File: src/rtl/fifo_wr_serializer.sv
// fifo_wr_serializer
//   Write-side feeder for ip_fifo in the wr_clk domain. Accepts a wide word on
//   a valid/ready slave port and writes it into the FIFO as RATIO symbols of
//   WIDTH bits, least-significant symbol first, holding whenever the FIFO is
//   full.
//
//   Handshake: a word transfers on a rising wr_clk edge where s_valid and
//   s_ready are both 1. s_ready does not depend on s_valid. s_ready is 1 in
//   IDLE, and also in the cycle that writes the last symbol of a word, so a
//   waiting word is loaded with no idle cycle between words. On the FIFO side
//   a symbol is written on every edge where wr_en is 1. wr_en is ~full while a
//   word is in flight and 0 otherwise.
//
//   Optional feature: define FIFO_WR_SEQ_EN to add a SEQ state. Each word is
//   then preceded by a sequence symbol equal to the number of completed words
//   (WIDTH bits, wrapping).
//
// Parameters
//   WIDTH     symbol width (must equal ip_fifo WIDTH)
//   RATIO     symbols per input word, >= 2
// Ports
//   rst       in   async reset, active-high
//   wr_clk    in   clock (FIFO write clock)
//   s_valid   in   input word valid
//   s_ready   out  input word accepted when s_valid & s_ready at posedge
//   s_data    in   input word, WIDTH*RATIO bits
//   full      in   ip_fifo full
//   wr_en     out  ip_fifo write enable
//   din       out  ip_fifo write data, WIDTH bits
//   busy      out  a word is in flight (state != IDLE)
//   word_cnt  out  words fully written to the FIFO, wraps at 16 bits
module fifo_wr_serializer #(
  parameter int WIDTH = 8,
  parameter int RATIO = 4
) (
  input  logic                     rst,
  input  logic                     wr_clk,
  input  logic                     s_valid,
  output logic                     s_ready,
  input  logic [WIDTH*RATIO-1:0]   s_data,
  input  logic                     full,
  output logic                     wr_en,
  output logic [WIDTH-1:0]         din,
  output logic                     busy,
  output logic [15:0]              word_cnt
);

  localparam int IDX_W = (RATIO > 1) ? $clog2(RATIO) : 1;
  localparam logic [IDX_W-1:0] IDX_LAST = IDX_W'(RATIO - 1);

`ifdef FIFO_WR_SEQ_EN
  typedef enum logic [1:0] {ST_IDLE = 2'd0, ST_SEND = 2'd1, ST_SEQ = 2'd2} state_t;
  // A newly loaded word starts with its sequence symbol.
  localparam state_t ST_FIRST = ST_SEQ;
`else
  typedef enum logic [1:0] {ST_IDLE = 2'd0, ST_SEND = 2'd1} state_t;
  localparam state_t ST_FIRST = ST_SEND;
`endif

  state_t                   state;
  state_t                   state_next;
  logic [WIDTH*RATIO-1:0]   shreg;
  logic [IDX_W-1:0]         idx;
  logic                     load;
  logic                     shift;
  logic                     word_done;
`ifdef FIFO_WR_SEQ_EN
  logic [WIDTH-1:0]         seq_cnt;
`endif

  // Next state, handshake outputs and datapath controls.
  always_comb begin
    state_next = state;
    s_ready    = 1'b0;
    wr_en      = 1'b0;
    din        = '0;
    load       = 1'b0;
    shift      = 1'b0;
    word_done  = 1'b0;
    case (state)
      ST_IDLE: begin
        s_ready = 1'b1;
        if (s_valid) begin
          load       = 1'b1;
          state_next = ST_FIRST;
        end
      end
      ST_SEND: begin
        wr_en = ~full;
        din   = shreg[WIDTH-1:0];
        if (!full) begin
          if (idx == IDX_LAST) begin
            // Last symbol leaves this edge, so the next word can be taken now.
            word_done = 1'b1;
            s_ready   = 1'b1;
            if (s_valid) begin
              load       = 1'b1;
              state_next = ST_FIRST;
            end else begin
              state_next = ST_IDLE;
            end
          end else begin
            shift = 1'b1;
          end
        end
      end
`ifdef FIFO_WR_SEQ_EN
      ST_SEQ: begin
        wr_en = ~full;
        din   = seq_cnt;
        if (!full) state_next = ST_SEND;
      end
`endif
      default: state_next = ST_IDLE;
    endcase
    // Async reset forces the state to IDLE at once. IDLE would otherwise
    // raise s_ready, so the outputs are also held quiet while rst is high.
    if (rst) begin
      s_ready = 1'b0;
      wr_en   = 1'b0;
      din     = '0;
    end
  end

  assign busy = (state != ST_IDLE);

  always_ff @(posedge wr_clk or posedge rst) begin
    if (rst) begin
      state    <= ST_IDLE;
      shreg    <= '0;
      idx      <= '0;
      word_cnt <= '0;
    end else begin
      state <= state_next;
      if (load) begin
        shreg <= s_data;
        idx   <= '0;
      end else if (shift) begin
        shreg <= shreg >> WIDTH;
        idx   <= idx + IDX_W'(1);
      end
      if (word_done) word_cnt <= word_cnt + 16'd1;
    end
  end

`ifdef FIFO_WR_SEQ_EN
  always_ff @(posedge wr_clk or posedge rst) begin
    if (rst)            seq_cnt <= '0;
    else if (word_done) seq_cnt <= seq_cnt + WIDTH'(1);
  end
`endif

endmodule

File: config.mk
export PLATFORM = ihp-sg13g2
export DESIGN_NAME = fifo_wr_serializer
export DESIGN_NICKNAME = d
export VERILOG_FILES = /design/src/rtl/fifo_wr_serializer.sv
export SDC_FILE = /design/constraint.sdc
export NUM_CORES = 1
export LEC_CHECK = 0
export ABC_CLOCK_PERIOD_IN_PS = 1700
export BUFFER_PORTS_ARGS = -buffer_cell sg13g2_buf_2
export CAP_MARGIN = 20
export CORE_MARGIN = 18
export CORE_UTILIZATION = 30
export CTS_CLUSTER_SIZE = 7
export DETAILED_ROUTE_END_ITERATION = 10
export PLACE_DENSITY = 0.5
export SYNTH_ARGS = -nofsm -noshare
export SYNTH_HDL_FRONTEND = slang
export SYNTH_SLANG_ARGS = --single-unit
File: constraint.sdc
create_clock -name wr_clk -period 1.7 [get_ports wr_clk]
set_input_delay 0.085 -clock wr_clk [delete_from_list [all_inputs] [get_ports wr_clk]]
set_output_delay 0.085 -clock wr_clk [all_outputs]
set_load 0.02 [all_outputs]
==> results of run 1 <==
## cell usage after synthesis, drive strengths merged
| library cell | count | area (µm²) |
|---|---|---|
| a21o | 1 | 12.7 |
| a21oi | 4 | 36.3 |
| a22oi | 25 | 271 |
| and2 | 10 | 90.7 |
| and3 | 2 | 25.4 |
| and4 | 2 | 29.0 |
| buf | 12 | 103 |
| dfrbpq | 51 | 2500 |
| inv | 4 | 21.8 |
| nand2 | 47 | 345 |
| nand2b | 2 | 23.6 |
| nand3 | 4 | 36.3 |
| nand3b | 1 | 12.7 |
| nand4 | 3 | 32.7 |
| nor2 | 1 | 7.26 |
| nor2b | 4 | 36.3 |
| nor3 | 1 | 9.07 |
| nor4 | 1 | 21.8 |
| o21ai | 34 | 308 |
| xnor2 | 12 | 174 |
| xor2 | 5 | 72.6 |
## final cells by class
cell class              count  area (µm²)
clock buffers               9         131
clock inverters             5        27.2
multi-input cells         159        1550
inverters                   4        21.8
flip-flops and latches     51        2500
fillers                   873        8220
repair buffers             97         889
## metrics by stage
stage / util (%) / total power, W / worst slack [ns] / hold WS, ns
finish: 38.3 / 0.00358 / 0.440 / 0.0384
global route: 38.3 / 0.00378 / 0.294 / 0.0187
CTS: 37.9 / 0.00361 / 0.444 / 0.00119
floorplan: - / 0.00286 / 0.515 / 0.181
detailed placement: 36.3 / 0.00313 / 0.449 / 0.249
global placement: 36.3 / 0.00313 / 0.477 / 0.246
## worst paths after layout
path,start,to,slack (ns),depth (start not counted)
min in group asynchronous,rst,word_cnt[14],0.23,2
worst min register to register,word_cnt[15],word_cnt[15],0.28,1
worst max register to register,idx[0],shreg[17],0.44,6
worst min-delay path,s_data[31],shreg[31],0.04,3
max in group asynchronous,rst,shreg[12],1.04,4
worst max-delay path,idx[0],shreg[17],0.44,6
## per-layer routing
metal,share of wire [%],vias to the layer above,global-route usage (%)
Metal1,-,1025,-
Metal2,50,838,10.5
Metal5,0,-,0
Metal4,0.39,0,0
Metal3,50,8,8.55
## power by group through the flow
| stage | sequential (W) | combinational [W] | clock [W] |
|---|---|---|---|
| final | 0.00236 | 0.000750 | 0.000471 |
| after global routing | 0.00239 | 0.000851 | 0.000537 |
| after CTS | 0.00236 | 0.000758 | 0.000492 |
| after detailed placement | 0.00239 | 0.000744 | 0 |
| after global placement | 0.00238 | 0.000747 | 0 |
| after floorplan | 0.00238 | 0.000476 | 0 |
## worst min-delay path, cell delays in order
cell	delay, ns
buf_2	0.07
nand2_1	0.04
o21ai_1	0.04
## cell families (layout without fill, tap and decap cells)
group / after synthesis / in the layout / share of synthesized area (%)
xor+xnor: 17 / 17 / 5.92
simple gates: 78 / 78 / 16.1
flops: 51 / 51 / 59.9
compound gates: 64 / 64 / 15.1
buf+inv: 16 / 115 / 3.00
## state kept, by name, summed over array words and instances (netlist names)
register and cells:
idx 2, state 1, shreg 32, word_cnt 16
## what timing repair did
item,CTS,global route
hold endpoints to repair,3,4
setup endpoints to repair,0,0
hold buffers,3,4
==> results.toml, run 1 <==
[worst_setup_path]
cpPeakStageDelay_ns = 0.24
crit_type = "reg2reg"
start_kind = "flop"
cp_top_family = "buffers and inverters"
worstPathRequired_ns = 1.82
cp_max_fo = 8
critPathCaptureType = "flop"
cp_data_arrival_time_ns = 1.38
path_buf_inv = 2
cp_slowest_cell = "a21oi_1"
crit_chain = "nand3b_1 -> a21oi_1 -> buf_2 -> buf_1 -> a22oi_1 -> nand2_1"

[cts]
cts.sinks = 51
cts_buffer_depth = 2
post_cts_resized = 0
cts.root.buffer_cell = "buf_4"
h-tree-depth = 3
clkTransAtPathRegs_ns = 0.05
post-cts-setup-buffers = 0
clkLatencyLatePin_ns = 0.23
cts_tree = "done"
numCtsBuffers = 9

[yosys]
seq_area_frac_synth_pct = 59.9
syn_area_um2 = 4170
avgSynthCellArea_um2 = 18.4
yosysWarnings = 1
syn_nets = 262
synth-seq-cells = 51
synthCells = 226
ys_types = 24

[run]
maxCapViolCount = 0

[grt]
antenna_found_initial = 0
grt_pass1_vias = 2073
track_usage_pct = 4.72
grt.overflow.total = 0
grt_first_pass_wirelength_mm = 12.5
grt_max_degree = 9

[timing]
fin_worst_skew_ns = 0.00644
rsz0062_at_grt = "no"
finalCritPeriodShare_pct = 74.1
hold_violations = 0
slew_viol_final = 0
drv_fanout = 0
slew_headroom_pct = 86.5
fin_setup_tns_ns = 0
fmax_mhz = 793
worst_pin_slew_ns = 0.339
fin_crit_ns = 1.26
setup_viol = 0

[status]
status = "finished, final reports clean"

[pwr]
p_sw_share_pct = 24.0
combPwrFrac_pct = 21.0
p_sw_w = 0.000861
power.leakage_nw = 535
power_density_nw_per_um2 = 700
intPower_w = 0.00272
p_clk_share_pct = 13.2
power_frac_seq_pct = 65.9
ir_worst_vdd_mv = 9.29

[finish]
final_common_cell = "buf_2"
drive_gt1_share_pct = 24.3
postLayoutCellArea_um2 = 5110
fin_nets = 358
area_growth_pct = 22.6
final_cell_mix = "buf_2, dfrbpq_1, nand2_1"
antenna_cells = 0
stdcell_count = 325

[floorplan]
initial_core_util_pct = 31.3
die_x_um = 154
fp.coreArea_um2 = 13300
nWellTaps = 0
top_level_ports = 63
rows = 30
die_y_um = 154
die_area_um2 = 23700

[drt]
firstDrtPassIters = 4
wl_per_cell_um = 25.0
drc_errors = 0
wl_metal4_um = 32
num_vias = 1871
wl_metal2_mm = 4.05
drt_first_iter_violations = 79
wl_metal3_mm = 4.05
ant_nets = 0
routed_wl_mm = 8.14
viasPerCell = 5.76

[place]
gp_congestion = 0.491
numPortBuffers = 62
hpwl_mm = 6.41
place_area_um2 = 4840
place_inst = 304

[hold_path]
holdCritPathClass = "in2reg"
Note: power is estimated with default switching activity, not from simulation.
==> run 2: changes to the inputs <==
--- a/config.mk
+++ b/config.mk
@@ -5,7 +5,7 @@
 export SDC_FILE = /design/constraint.sdc
 export NUM_CORES = 1
 export LEC_CHECK = 0
-export ABC_CLOCK_PERIOD_IN_PS = 1700
+export ABC_CLOCK_PERIOD_IN_PS = 1300
 export BUFFER_PORTS_ARGS = -buffer_cell sg13g2_buf_2
 export CAP_MARGIN = 20
 export CORE_MARGIN = 18
==> constraint.sdc (replaced) <==
create_clock -name wr_clk -period 1.3 [get_ports wr_clk]
set_input_delay 0.065 -clock wr_clk [delete_from_list [all_inputs] [get_ports wr_clk]]
set_output_delay 0.065 -clock wr_clk [all_outputs]
set_load 0.02 [all_outputs]
==> run 2 against run 1 <==
Compared with the run above: register-to-register slack got worse by 0.31 ns; sequential power increased by 31%; core utilization increased by 0.68 points; worst hold slack got worse by 0.0011 ns; sequential share of layout area decreased by 0.85 points; die area unchanged; critical path type unchanged; largest power group unchanged; highest routed layer unchanged.
==> results.toml, run 2 (synthesized netlist as in run 1, its figures left out) <==
[status]
status = "finished, final reports clean"

[timing]
fin_worst_skew_ns = 0.00505
drv_fanout = 0
slew_viol_final = 0
fin_crit_ns = 1.17
hold_violations = 0
slew_headroom_pct = 90.6
fin_setup_tns_ns = 0
worst_pin_slew_ns = 0.235
fmax_mhz = 854
rsz0062_at_grt = "no"
setup_viol = 0
finalCritPeriodShare_pct = 90.1

[drt]
drt_first_iter_violations = 66
ant_nets = 0
wl_metal3_mm = 3.85
wl_per_cell_um = 24.9
routed_wl_mm = 8.23
firstDrtPassIters = 4
wl_metal2_mm = 4.32
wl_metal4_um = 59
num_vias = 1864
viasPerCell = 5.63
drc_errors = 0

[grt]
grt_first_pass_wirelength_mm = 13.0
grt_max_degree = 9
grt_pass1_vias = 2068
grt.overflow.total = 0
antenna_found_initial = 0
track_usage_pct = 4.85

[worst_setup_path]
worstPathRequired_ns = 1.42
cpPeakStageDelay_ns = 0.23
critPathCaptureType = "flop"
crit_chain = "nand3b_1 -> a21oi_1 -> buf_1 -> buf_1 -> a22oi_1 -> nand2_1"
cp_max_fo = 8
cp_data_arrival_time_ns = 1.29
start_kind = "flop"
crit_top_cell = "buf_1"
cp_slowest_cell = "dfrbpq_1"
crit_type = "reg2reg"

[cts]
cts.sinks = 51
clkLatencyLatePin_ns = 0.23
h-tree-depth = 3
cts_buffer_depth = 2
numCtsBuffers = 9
clkTransAtPathRegs_ns = 0.05
cts_tree = "done"
cts.root.buffer_cell = "buf_4"
post-cts-setup-buffers = 0

[finish]
postLayoutCellArea_um2 = 5200
top_register = "shreg"
nFillCells = 866
antenna_cells = 0
largest_reg_flops = 32
fin_nets = 364
area_growth_pct = 24.8
final_cell_mix = "buf_2, dfrbpq_1, nand2_1"
drive_gt1_share_pct = 26.3
biggestRegsByFlops = "shreg x32, word_cnt x16, idx x2"
final_common_cell = "buf_2"

[place]
place_area_um2 = 4900
hpwl_mm = 6.33
gp_congestion = 0.496
numPortBuffers = 62

[floorplan]
rows = 30
die_y_um = 154
initial_core_util_pct = 31.3
top_level_ports = 63
die_x_um = 154
die_area_um2 = 23700
nWellTaps = 0
fp.coreArea_um2 = 13300

[pwr]
power.leakage_nw = 528
power_density_nw_per_um2 = 906
ir_worst_vdd_mv = 8.16

[hold_path]
holdCritPathClass = "in2reg"

[run]
maxCapViolCount = 0
run 2: cell types whose count changed in the layout (fill, tap and decap cells not counted):
cell,before,now
dlygate4sd3_1,7,9
buf_2,67,74
buf_8,0,1
buf_1,23,19
run 2: per-stage QoR:
step	power, W	hold WS (ns)	util [%]	setup WS (ns)	instances
3_3_place_gp	0.00412	0.227	36.7	0.168	308
5_1_grt	0.00498	0.0158	39.0	0.0115	331
6_report	0.00471	0.0373	39.0	0.129	331
3_5_place_dp	0.00413	0.229	36.7	0.141	308
2_1_floorplan	0.00374	0.161	-	0.135	226
4_1_cts	0.00476	0.00682	38.9	0.122	330
run 2: repair_timing:
item	4_1_cts	5_1_grt
resized for setup	0	0
endpoints found under the hold margin	8	1
hold buffers	8	1
run 2: layout make-up:
class | instances | area [µm²] | area share (%)
Sequential cell | 51 | 2500 | 48.0
Inverter | 4 | 21.8 | 0.418
Multi-Input combinational cell | 159 | 1550 | 29.7
Timing Repair Buffer | 103 | 980 | 18.8
Clock buffer | 9 | 131 | 2.51
Clock inverter | 5 | 27.2 | 0.523
run 2: final timing paths:
check                              from      endpoint  slack [ns]  depth (start not counted)
max                              idx[0]     shreg[19]        0.13                          6
min                          s_data[17]     shreg[17]        0.04                          3
max reg2reg                      idx[0]     shreg[19]        0.13                          6
min reg2reg                word_cnt[15]  word_cnt[15]        0.28                          1
max in group asynchronous           rst     shreg[10]        0.77                          3
min in group asynchronous           rst      shreg[7]        0.24                          2
run 2: power breakdown:
| part | switching, W | total [W] | internal, W |
|---|---|---|---|
| Combinational | 0.000577 | 0.00101 | 0.000437 |
| Clock | 0.000345 | 0.000613 | 0.000267 |
| Sequential | 0.000208 | 0.00309 | 0.00288 |
| Total | 0.00113 | 0.00471 | 0.00358 |
run 2: metal layers:
layer,GRT usage (%),share of wire [%],up-vias
Metal5,0,0,-
Metal4,0,0.72,0
Metal3,8.05,47,11
Metal2,11.8,52,819
Metal1,-,-,1034
run 2: worst max-delay path: cells and delay by family, from the launching register on:
family	cells	cell delay [ns]
simple gates	2	0.21
compound gates	2	0.24
buf+inv	2	0.38
flops	1	0.23
==> run 3: changes to the inputs <==
--- a/config.mk
+++ b/config.mk
@@ -8,11 +8,13 @@
 export ABC_CLOCK_PERIOD_IN_PS = 1300
 export BUFFER_PORTS_ARGS = -buffer_cell sg13g2_buf_2
 export CAP_MARGIN = 20
+export CELL_PAD_IN_SITES_DETAIL_PLACEMENT = 0
+export CELL_PAD_IN_SITES_GLOBAL_PLACEMENT = 1
 export CORE_MARGIN = 18
 export CORE_UTILIZATION = 30
 export CTS_CLUSTER_SIZE = 7
 export DETAILED_ROUTE_END_ITERATION = 10
-export PLACE_DENSITY = 0.5
+export PLACE_DENSITY = 0.6
 export SYNTH_ARGS = -nofsm -noshare
 export SYNTH_HDL_FRONTEND = slang
 export SYNTH_SLANG_ARGS = --single-unit
==> run 3 against run 2 <==
Compared with the run above: worst hold slack worse by 0.0012 ns; register-to-register slack about the same; highest routed layer unchanged; via count about the same; critical path depth unchanged; flip-flop and latch count unchanged; critical endpoint is now word_cnt[11]; final area down 0.14%; core utilization down 0.054 points.
==> results.toml, run 3 (synthesized netlist as in run 1, its figures left out) <==
[cts]
numCtsBuffers = 9
h-tree-depth = 3
cts.sinks = 51
cts.root.buffer_cell = "buf_4"
cts_buffer_depth = 2
cts_tree = "done"
clkTransAtPathRegs_ns = 0.05
clkLatencyLatePin_ns = 0.23

[place]
hpwl_mm = 6.29
gp_congestion = 0.483
dp_slack_ns = 0.150
numPortBuffers = 62

[pwr]
ir_worst_vdd_mv = 14.5
power.leakage_nw = 532
power_density_nw_per_um2 = 906
total_power_w = 0.00471

[floorplan]
fp.coreArea_um2 = 13300
initial_core_util_pct = 31.3
nWellTaps = 0
die_x_um = 154
top_level_ports = 63
die_y_um = 154
rows = 30
die_area_um2 = 23700

[grt]
grt.overflow.total = 0
track_usage_pct = 4.77
grt_pass1_vias = 2067
antenna_found_initial = 0
grt_max_degree = 9
grt_first_pass_wirelength_mm = 12.7

[finish]
largest_reg_flops = 32
antenna_cells = 0
biggestRegsByFlops = "shreg x32, word_cnt x16, idx x2"
area_growth_pct = 24.6
final_common_cell = "buf_2"
drive_gt1_share_pct = 26.7
top_register = "shreg"
fin_nets = 362
final_cell_mix = "buf_2, dfrbpq_1, nand2_1"

[worst_setup_path]
cp_data_arrival_time_ns = 1.29
cp_max_fo = 8
start_kind = "flop"
worstPathRequired_ns = 1.42
crit_type = "reg2reg"
rrSetupSlack_ns = 0.13
rr_worst_depth = 6
critPathCaptureType = "flop"

[drt]
routed_wl_mm = 8.00
drc_errors = 0
wl_per_cell_um = 24.3
ant_nets = 0
firstDrtPassIters = 4
viasPerCell = 5.66
drt_first_iter_violations = 51
num_vias = 1863

[timing]
fin_worst_skew_ns = 0.00623
hold_violations = 0
finalCritPeriodShare_pct = 89.7
setup_viol = 0
fin_crit_ns = 1.17
slew_viol_final = 0
drv_fanout = 0
slew_headroom_pct = 87.8
fin_ws_ns = 0.134
fmax_mhz = 857
worst_pin_slew_ns = 0.306

[run]
maxCapViolCount = 0

[hold_path]
holdCritPathClass = "in2reg"
whs_path_depth = 3

[status]
status = "finished, final reports clean"
## run 3: layout make-up
| cell class | instances | area (µm²) |
|---|---|---|
| sequential | 51 | 2500 |
| fill | 862 | 8140 |
| clock buffer | 9 | 131 |
| multi-input combinational | 159 | 1550 |
| timing repair buffer | 101 | 973 |
| clock inverter | 5 | 27.2 |
| inverter | 4 | 21.8 |
## run 3: metal layers
metal   vias to the layer above  share of wire, %  wire, µm  GRT usage, %
Metal5                        -                 0         0             0
Metal4                        0              0.38        30             0
Metal3                       10                48      3860          7.99
Metal2                      817                51      4100          11.5
Metal1                     1036                 -         -             -
## run 3: worst paths after layout
kind | endpoint | from
max | word_cnt[11] | word_cnt[0]
min | shreg[13] | s_data[13]
max reg2reg | word_cnt[11] | word_cnt[0]
min reg2reg | word_cnt[15] | word_cnt[15]
max in group asynchronous | shreg[24] | rst
min in group asynchronous | word_cnt[7] | rst
## run 3: metrics by stage
step | util, % | TNS, ns | hold WS [ns] | instances | instance area [µm²]
final | 39.0 | 0 | 0.0361 | 329 | 5200
after global placement | 36.6 | 0 | 0.225 | 305 | 4880
after CTS | 38.9 | 0 | 0.0242 | 328 | 5180
after global routing | 39.0 | -0.0355 | 0.0139 | 329 | 5200
after floorplan | - | 0 | 0.161 | 226 | 4170
after detailed placement | 36.6 | 0 | 0.229 | 305 | 4880
## run 3: what timing repair did
| item | CTS | global route |
|---|---|---|
| endpoints found under the setup margin | 0 | 10 |
| setup buffers | 0 | 1 |
| hold endpoints to repair | 9 | 0 |
| resized for setup | 0 | 2 |
| hold buffers | 9 | 0 |
## run 3: power breakdown
part | switching [W] | internal, W
clock | 0.000342 | 0.000267
sequential | 0.000205 | 0.00288
combinational | 0.000573 | 0.000441
total | 0.00112 | 0.00359
## run 3: critical path, stage by stage, from the launching register on
cell	delay [ns]
dfrbpq_1	0.24
nand4_1	0.11
buf_2	0.11
nor4_2	0.17
buf_2	0.17
nand4_1	0.14
xnor2_1	0.11
